`src/rtl/fetch_ctrl_pkg.sv`:
```
// Shared definitions for the IF stage: control-transfer classes, reset PC and
// the branch-offset helper used by the next-PC selector.
package fetch_ctrl_pkg;

  typedef enum logic [2:0] {
    BR_NONE = 3'd0,
    BR_BEQ  = 3'd1,
    BR_BNE  = 3'd2,
    BR_J    = 3'd3,
    BR_JAL  = 3'd4,
    BR_JR   = 3'd5
  } br_type_e;

  localparam logic [31:0] RESET_PC_DEF = 32'h0000_3000;
  localparam logic [31:0] NOP          = 32'h0000_0000;

  // Sign-extended 16-bit branch immediate scaled to a byte offset.
  function automatic logic [31:0] branch_offset(input logic [15:0] imm);
    return {{14{imm[15]}}, imm, 2'b00};
  endfunction

endpackage

```
`src/rtl/fetch_ctrl_npc.sv`:
```
// Combinational next-PC selection. Branch/jump targets are formed from the
// instruction currently in ID, so the delay slot is always fetched first.
module fetch_ctrl_npc
  import fetch_ctrl_pkg::*;
(
  input  logic [31:0] pc_f_i,
  input  logic [31:0] pc_d_i,
  input  logic [31:0] ir_d_i,
  input  logic [2:0]  br_type_i,
  input  logic        co_i,
  input  logic [31:0] rs_fwd_i,
  output logic [31:0] npc_o,
  output logic        misalign_o
);

  logic [31:0] seq_pc;
  logic [31:0] pc_d_plus4;
  logic [31:0] br_target;
  logic [31:0] jmp_target;
  logic [31:0] jr_target;
  logic        unused_ir_hi;

  assign seq_pc       = pc_f_i + 32'd4;
  assign pc_d_plus4   = pc_d_i + 32'd4;
  assign br_target    = pc_d_plus4 + branch_offset(ir_d_i[15:0]);
  assign jmp_target   = {pc_d_plus4[31:28], ir_d_i[25:0], 2'b00};
  assign jr_target    = {rs_fwd_i[31:2], 2'b00};
  assign unused_ir_hi = ^ir_d_i[31:26];

  // Encodings 6 and 7 fall through to sequential fetch.
  always_comb begin
    npc_o      = seq_pc;
    misalign_o = 1'b0;
    case (br_type_i)
      BR_BEQ: begin
        if (co_i) npc_o = br_target;
      end
      BR_BNE: begin
        if (!co_i) npc_o = br_target;
      end
      BR_J, BR_JAL: begin
        npc_o = jmp_target;
      end
      BR_JR: begin
        npc_o      = jr_target;
        misalign_o = |rs_fwd_i[1:0];
      end
      default: begin
        npc_o = seq_pc;
      end
    endcase
  end

endmodule

```
`src/rtl/fetch_ctrl.sv`:
```
// IF stage: PC register, IF/ID pipeline register and instruction-memory
// addressing for the five-stage MIPS core.
module fetch_ctrl
  import fetch_ctrl_pkg::*;
#(
  parameter logic [31:0] RESET_PC = RESET_PC_DEF,
  parameter int          IM_AW    = 10
) (
  input  logic             clk,
  input  logic             reset,
  input  logic             stall,
  input  logic [2:0]       br_type,
  input  logic             co,
  input  logic [31:0]      rs_fwd,
  input  logic [31:0]      im_rdata,
  output logic [31:0]      pc_f,
  output logic [IM_AW-1:0] im_addr,
  output logic [31:0]      ir_d,
  output logic [31:0]      pc_d,
  output logic [31:0]      pc8_d,
  output logic             addr_err
);

  logic [31:0] pc_f_q, pc_f_d;
  logic [31:0] ir_d_q, ir_d_d;
  logic [31:0] pc_d_q, pc_d_d;
  logic        addr_err_q, addr_err_d;
  logic [31:0] npc;
  logic        misalign;
  logic [31:0] pc_off;
  logic        unused_pc_off;

  fetch_ctrl_npc u_npc (
    .pc_f_i     (pc_f_q),
    .pc_d_i     (pc_d_q),
    .ir_d_i     (ir_d_q),
    .br_type_i  (br_type),
    .co_i       (co),
    .rs_fwd_i   (rs_fwd),
    .npc_o      (npc),
    .misalign_o (misalign)
  );

  // A stall holds everything and defers any redirect until release.
  always_comb begin
    pc_f_d     = pc_f_q;
    ir_d_d     = ir_d_q;
    pc_d_d     = pc_d_q;
    addr_err_d = 1'b0;
    if (!stall) begin
      pc_f_d     = npc;
      ir_d_d     = im_rdata;
      pc_d_d     = pc_f_q;
      addr_err_d = misalign;
    end
  end

  // IF -> ID boundary
  always_ff @(posedge clk or posedge reset) begin
    if (reset) begin
      pc_f_q     <= RESET_PC;
      ir_d_q     <= NOP;
      pc_d_q     <= RESET_PC;
      addr_err_q <= 1'b0;
    end else begin
      pc_f_q     <= pc_f_d;
      ir_d_q     <= ir_d_d;
      pc_d_q     <= pc_d_d;
      addr_err_q <= addr_err_d;
    end
  end

  // Memory is based at RESET_PC; addresses outside it wrap silently.
  assign pc_off        = pc_f_q - RESET_PC;
  assign im_addr       = pc_off[IM_AW+1:2];
  assign unused_pc_off = ^{pc_off[31:IM_AW+2], pc_off[1:0]};

  assign pc_f     = pc_f_q;
  assign ir_d     = ir_d_q;
  assign pc_d     = pc_d_q;
  assign pc8_d    = pc_d_q + 32'd8;
  assign addr_err = addr_err_q;

endmodule

```
`config.mk`:
```
export PLATFORM = ihp-sg13g2
export DESIGN_NAME = fetch_ctrl
export DESIGN_NICKNAME = d
export VERILOG_FILES = /design/src/rtl/fetch_ctrl_pkg.sv /design/src/rtl/fetch_ctrl_npc.sv /design/src/rtl/fetch_ctrl.sv
export SDC_FILE = /design/constraint.sdc
export NUM_CORES = 1
export LEC_CHECK = 0
export BUFFER_PORTS_ARGS = -buffer_cell sg13g2_buf_1
export CAP_MARGIN = 15
export CORE_UTILIZATION = 45
export CTS_CLUSTER_DIAMETER = 150
export DETAILED_ROUTE_END_ITERATION = 12
export PLACE_DENSITY = 0.69
export SLEW_MARGIN = 0
export SYNTH_ARGS = -nofsm -noshare
export SYNTH_HDL_FRONTEND = slang
export SYNTH_SLANG_ARGS = --single-unit
```
`constraint.sdc`:
```
create_clock -name clk -period 2.9 [get_ports clk]
set_input_delay 0.145 -clock clk [delete_from_list [all_inputs] [get_ports clk]]
set_output_delay 0.145 -clock clk [all_outputs]
set_load 0.02 [all_outputs]
```
==> results of run 1 <==
[cell type report]
| cell class | count | area [um2] |
|---|---|---|
| sequential | 97 | 4750 |
| clock buffer | 17 | 749 |
| timing repair buffer | 330 | 2540 |
| multi-input combinational | 785 | 8470 |
| clock inverter | 15 | 81.6 |
| inverter | 56 | 305 |
| fill | 1880 | 14900 |
[flip-flops by register name, indices dropped and copies added, names as in the netlist]
signal	flops
pc_d	32
addr_err	1
pc_f	32
ir_d	32
[layer usage]
layer / track usage / vias up
Metal5: 0 / -
Metal1: - / 4223
Metal4: 0.000577 / 2
Metal2: 0.271 / 3996
Metal3: 0.198 / 253
[stage by stage]
stage          instance area (um2)  power, mW  std cells
2_1_floorplan                14500       3.59       1054
3_3_place_gp                 15800       4.07       1248
3_5_place_dp                 15800       4.10       1248
4_1_cts                      16700       5.41       1284
5_1_grt                      16900       5.69       1300
6_report                     16900       5.41       1300
[timing repair]
item / CTS / global route
endpoints found under the setup margin: 0 / 6
setup buffers: 0 / 5
hold buffers: 4 / 11
resized for setup: 0 / 1
endpoints found under the hold margin: 4 / 11
[worst reg2reg max path, stage by stage, from the launching register on]
cell      delay [ns]
dfrbpq_1        0.25
nand4_1         0.19
buf_1           0.19
buf_1           0.15
o21ai_1         0.14
a21oi_1         0.13
or3_1           0.17
nor4_1          0.12
a221oi_1        0.14
o21ai_1         0.18
buf_1           0.19
nand2_2         0.16
or4_1           0.25
a21oi_1         0.11
nor3_1          0.07
a221oi_1        0.14
[worst max-delay path by stage]
stage	slack (ns)	end	cells after the start	startpoint
2_1_floorplan	0.44	pc_f[30]	15	pc_d[7]
3_3_place_gp	0.28	pc_f[31]	13	pc_d[9]
3_5_place_dp	0.20	pc_f[26]	13	pc_d[4]
4_1_cts	0.21	pc_f[30]	13	pc_d[4]
5_1_grt	0.001	pc_f[24]	15	pc_d[8]
6_report	0.18	pc_f[24]	15	pc_d[8]
[cells by family after synthesis]
logic type             after synthesis  synth area share
AO/OA/AOI/OAI                      255             0.184
XOR/XNOR                            85            0.0850
buffers and inverters              172            0.0900
flip-flops                          97             0.327
multiplexers                        52            0.0651
AND/OR/NAND/NOR                    393             0.249
[power groups by stage]
| stage | combinational [mW] | clock (mW) | sequential (mW) |
|---|---|---|---|
| 6_report | 1.82 | 1.29 | 2.30 |
| 5_1_grt | 1.99 | 1.36 | 2.34 |
| 4_1_cts | 1.79 | 1.31 | 2.30 |
| 3_5_place_dp | 1.78 | 0 | 2.32 |
| 3_3_place_gp | 1.77 | 0 | 2.31 |
| 2_1_floorplan | 1.26 | 0 | 2.33 |
[placed cells by master, fill, tap and decap left out, drive strengths merged]
cell         synthesis  routed
buf                116     332
nand2              103     103
dfrbpq              97      97
o21ai               89      89
a21oi               82      82
nor2                76      76
inv                 56      71
xnor2               54      54
mux2                52      52
a221oi              46      46
nand3               37      37
xor2                31      31
nor3                26      26
and2                24      24
nand4               21      21
a22oi               21      21
nand2b              19      19
nor4                19      19
a21o                17      17
and3                16      16
nor2b               15      15
dlygate4sd3          0      15
and4                12      12
or2                  8       8
or3                  8       8
nand3b               5       5
or4                  4       4
==> results.sh, run 1 <==
export IMPL_grt_pass1_wl_um=61000
export IMPL_outcome="finished with violations"
export IMPL_slew_headroom=0.801
export IMPL_core_area_um2=31800
export IMPL_fin_crit_sh=0.938
export IMPL_hold_path_end="ir_d[20]"
export IMPL_drive_gt1_frac=0.0315
export IMPL_die_y_um=215
export IMPL_root_buffer="buf_8"
export IMPL_critPathLaunchType="register"
export IMPL_grt_max_degree=17
export IMPL_worstPathArrival_ns=2.88
export IMPL_grt_pass1_vias=8553
export IMPL_p_int_mw=3.59
export IMPL_cts_sinks=97
export IMPL_netlist_area_um2=14500
export IMPL_drc=0
export IMPL_reg2reg_from="pc_d[8]"
export IMPL_row_count=47
export IMPL_maxCapViolations=0
export IMPL_synth_top_area_share=0.327
export IMPL_vias_per_cell=6.52
export IMPL_wl_metal4_um=1560
export IMPL_crit_required_ns=3.06
export IMPL_slowest_delay_ns=0.25
export IMPL_antenna_found_initial=0
export IMPL_syn_instance_count=1054
export IMPL_synth_cell_types=37
export IMPL_die_area_um2=46100
export IMPL_rsz0062_at_grt="false"
export IMPL_tap_cells=0
export IMPL_antenna_diode_count=0
export IMPL_via_count=8474
export IMPL_ys_ff_latch=97
export IMPL_synth_avg_cell_area_um2=13.8
export IMPL_finalHoldWorstSlack_ns=0.0320
export IMPL_synth_flop_cell="dfrbpq_1"
export IMPL_path_common_cell="buf_1"
export IMPL_preCtsSetupSlack_ns=0.204
export IMPL_gp_congestion=0.602
export IMPL_clk_pin_slew_worst_paths_ns=0.03
export IMPL_seqPwrFrac=0.426
export IMPL_worst_slew_pin_slew_ns=0.498
export IMPL_yosysWarnings=1
export IMPL_port_buffer_count=209
export IMPL_tns_ns=0
export IMPL_p_sw_mw=1.83
export IMPL_syn_nets=1125
export IMPL_peakVddDrop_uv=4610
export IMPL_overflow=0
export IMPL_drt_pass1_iterations=5
export IMPL_cts_max_path_buffers=2
export IMPL_nets=1358
export IMPL_fmax_mhz=368
export IMPL_drv_fanout=1
export IMPL_hold_violations=0
export IMPL_swShare=0.337
export IMPL_power_density_nw_per_um2=320
export IMPL_drt_iter0_drc=557
export IMPL_leakage_nw=1010
export IMPL_clkPwrFrac=0.239
export IMPL_post_drt_wl_per_cell_um=31.1
export IMPL_setup_ws_ns=0.179
export IMPL_wl_metal3_um=19500
export IMPL_setup_viol=0
export IMPL_ios=210
export IMPL_failed_checks="fanout limit"
export IMPL_hp_class="in -> reg"
export IMPL_reg2reg_slack_ns=0.18
export IMPL_path_cells="nand4_1 > buf_1 > buf_1 > o21ai_1 > a21oi_1 > or3_1 > nor4_1 > a221oi_1 > o21ai_1 > buf_1 > nand2_2 > or4_1 > a21oi_1 > nor3_1 > a221oi_1"
export IMPL_ys_top_cells_by_count="nand2_1, dfrbpq_1, o21ai_1"
export IMPL_r2r_end="pc_f[24]"
export IMPL_route_top_layer_used="Metal5"
export IMPL_slowest_stage="dfrbpq_1"
export IMPL_utilization=0.531
export IMPL_ff2ff_path_depth=15
export IMPL_fp_dieW_um=215
export IMPL_maxSlewViolCount=0
export IMPL_cp_max_fo=7
export IMPL_synth_area_leaders="dfrbpq_1, mux2_1, o21ai_1, xnor2_1, a21oi_1"
export IMPL_yosysMostFrequentCell="nand2_1"
export IMPL_dp_hpwl_um=32800
export IMPL_path_buf_inv=3
export IMPL_synth_top_cell_by_area="dfrbpq_1"
export IMPL_numCtsBuffers=17
export IMPL_critical_path_top_delay_family="simple AND/OR/NAND/NOR gates"
export IMPL_cts_tree="built"
export IMPL_yosysSeqAreaShare=0.327
export IMPL_ant_nets=0
export IMPL_combPwrFrac=0.336
export IMPL_start_util=0.456
export IMPL_area_growth_pct=16.4
export IMPL_clk_latency_ns=0.31
export IMPL_htree_levels=4
export IMPL_hold_depth=2
export IMPL_metal2_length_um=19400
export IMPL_grtUsageTotal=0.116
export IMPL_hold_start="im_rdata[20]"
export IMPL_wirelength_um=40400
export IMPL_critPathKind="reg -> reg"
export IMPL_end_kind="register"
export IMPL_fin_skew_ns=0.0162
export IMPL_fin_crit_ns=2.72
(Power assumes the default switching activity.)
==> run 2, diff against run 1 <==
--- a/config.mk
+++ b/config.mk
@@ -5,8 +5,9 @@
 export SDC_FILE = /design/constraint.sdc
 export NUM_CORES = 1
 export LEC_CHECK = 0
-export BUFFER_PORTS_ARGS = -buffer_cell sg13g2_buf_1
+export BUFFER_PORTS_ARGS = -buffer_cell sg13g2_buf_2
 export CAP_MARGIN = 15
+export CORE_MARGIN = 20
 export CORE_UTILIZATION = 45
 export CTS_CLUSTER_DIAMETER = 150
 export DETAILED_ROUTE_END_ITERATION = 12
==> run 2 against run 1 <==
Net effect:
- the run still ends with fanout limit unresolved
- core utilization up 2.8 points
- clock skew up 0.015 ns
- final area up 2.9%
- sequential power about the same
- clock power about the same
- routed wire length up 1.9%
- critical path depth down 1
- via count up 1.1%
- register-to-register slack better by 0.04 ns
- maximum frequency up 1.4%
==> results.sh, run 2 (same netlist as run 1, synthesis figures left out) <==
export IMPL_outcome="finished with violations"
export IMPL_antenna_diode_count=0
export IMPL_power_density_nw_per_um2=317
export IMPL_area_growth_pct=19.8
export IMPL_start_util=0.466
export IMPL_worst_slew_pin_slew_ns=0.400
export IMPL_ant_nets=0
export IMPL_drv_fanout=1
export IMPL_setup_viol=0
export IMPL_finalPower_mw=5.52
export IMPL_cts_tree="built"
export IMPL_worstPathArrival_ns=2.88
export IMPL_slew_headroom=0.841
export IMPL_drt_iter0_drc=532
export IMPL_end_kind="register"
export IMPL_ios=210
export IMPL_hp_class="in -> reg"
export IMPL_tap_cells=0
export IMPL_gp_congestion=0.598
export IMPL_wirelength_um=41200
export IMPL_slowest_delay_ns=0.29
export IMPL_failed_checks="fanout limit"
export IMPL_overflow=0
export IMPL_fin_crit_ns=2.68
export IMPL_cp_num_cells=14
export IMPL_vias_per_cell=6.52
export IMPL_nets=1372
export IMPL_critPathKind="reg -> reg"
export IMPL_port_buffer_count=209
export IMPL_die_area_um2=48200
export IMPL_r2r_end="pc_f[29]"
export IMPL_htree_levels=4
export IMPL_final_common_cell="buf_2"
export IMPL_path_cells="nand4_1 > buf_2 > buf_1 > or4_1 > nor4_2 > buf_2 > and2_1 > nand3_1 > xor2_1 > nand4_1 > mux2_1 > xor2_1 > a221oi_1 > a221oi_1"
export IMPL_layout_common_cells="buf_2, buf_1, nand2_1"
export IMPL_cts_sinks=97
export IMPL_maxCapViolations=0
export IMPL_dp_hpwl_um=33500
export IMPL_row_count=46
export IMPL_grtUsageTotal=0.112
export IMPL_tns_ns=0
export IMPL_clk_pin_slew_worst_paths_ns=0.03
export IMPL_cp_max_fo=8
export IMPL_finalHoldWorstSlack_ns=0.0325
export IMPL_via_count=8570
export IMPL_numCtsBuffers=17
export IMPL_fin_skew_ns=0.0309
export IMPL_clk_latency_ns=0.33
export IMPL_hold_violations=0
export IMPL_antenna_found_initial=0
export IMPL_fmax_mhz=373
export IMPL_peakVddDrop_uv=8960
export IMPL_fp_dieW_um=220
export IMPL_critical_path_startpoint="pc_d[7]"
export IMPL_drt_pass1_iterations=4
export IMPL_die_y_um=220
export IMPL_leakage_nw=951
export IMPL_cts_max_path_buffers=2
export IMPL_core_area_um2=31100
export IMPL_grt_pass1_vias=8636
export IMPL_path_buf_inv=3
export IMPL_drive_gt1_frac=0.195
export IMPL_reg2reg_from="pc_d[7]"
export IMPL_crit_required_ns=3.09
export IMPL_drc=0
export IMPL_ff2ff_path_depth=14
export IMPL_post_drt_wl_per_cell_um=31.4
export IMPL_crit_end="pc_f[29]"
export IMPL_grt_pass1_wl_um=61700
export IMPL_slowest_stage="or4_1"
export IMPL_fin_crit_sh=0.925
export IMPL_grt_max_degree=17
export IMPL_critical_path_top_delay_family="simple AND/OR/NAND/NOR gates"
export IMPL_maxSlewViolCount=0
export IMPL_critPathLaunchType="register"
export IMPL_reg2reg_slack_ns=0.22
export IMPL_root_buffer="buf_8"
run 2: cell count changes in the layout (fill, tap and decap cells not counted):
cell           previous run  this run
buf_2                     5       218
buf_1                   310       109
and2_1                   24        23
and2_2                    0         1
and4_1                   12        11
and4_2                    0         1
buf_4                     0         1
dlygate4sd3_1            15        16
nor4_1                   13        14
nor4_2                    6         5
run 2: worst min-delay path by stage:
stage | end | start | cells past startpoint
6_report | ir_d[31] | im_rdata[31] | 2
5_1_grt | ir_d[31] | im_rdata[31] | 2
4_1_cts | ir_d[12] | im_rdata[12] | 2
3_5_place_dp | pc_d[29] | pc_d[29] | 2
3_3_place_gp | pc_d[29] | pc_d[29] | 2
2_1_floorplan | ir_d[0] | im_rdata[0] | 1
run 2: report_power, final:
part,total (mW),internal [mW],switching [mW]
clock,1.29,0.845,0.448
sequential,2.28,2.08,0.202
combinational,1.94,0.756,1.18
run 2: timing repair:
action,in CTS,in global routing
resized for setup,0,4
hold endpoints to repair,5,11
hold buffers,5,11
setup buffers,0,9
endpoints found under the setup margin,0,7
run 2: worst reg2reg max path, delay by kind of cell (launching register included):
| kind | cells | stage delay, ns |
|---|---|---|
| muxes | 1 | 0.16 |
| DFF | 1 | 0.25 |
| and+or+nand+nor | 6 | 1.08 |
| buffers and inverters | 3 | 0.46 |
| AOI/OAI and AO/OA | 2 | 0.22 |
| xor gates and xnor gates | 2 | 0.39 |
run 2: metal layers:
metal | wire length (um) | global-route usage
Metal4 | 1670 | 0.0000916
Metal3 | 20100 | 0.196
Metal2 | 19300 | 0.259
Metal5 | 112 | 0
run 2: per-stage QoR:
stage	instance area [um2]	worst slack (ns)	util	std cells
3_5_place_dp	16200	0.0426	0.521	1257
2_1_floorplan	14500	0.442	-	1054
5_1_grt	17400	-0.0119	0.559	1314
3_3_place_gp	16200	0.0838	0.521	1257
4_1_cts	17100	0.0298	0.550	1294
6_report	17400	0.218	0.559	1314
run 2: final cells by class:
class,instances,area (um2)
Fill cell,1793,13700
Multi-Input combinational cell,785,8460
Sequential cell,97,4750
Timing Repair Buffer,344,3040
Clock buffer,17,749
Inverter,56,305
Clock inverter,15,81.6
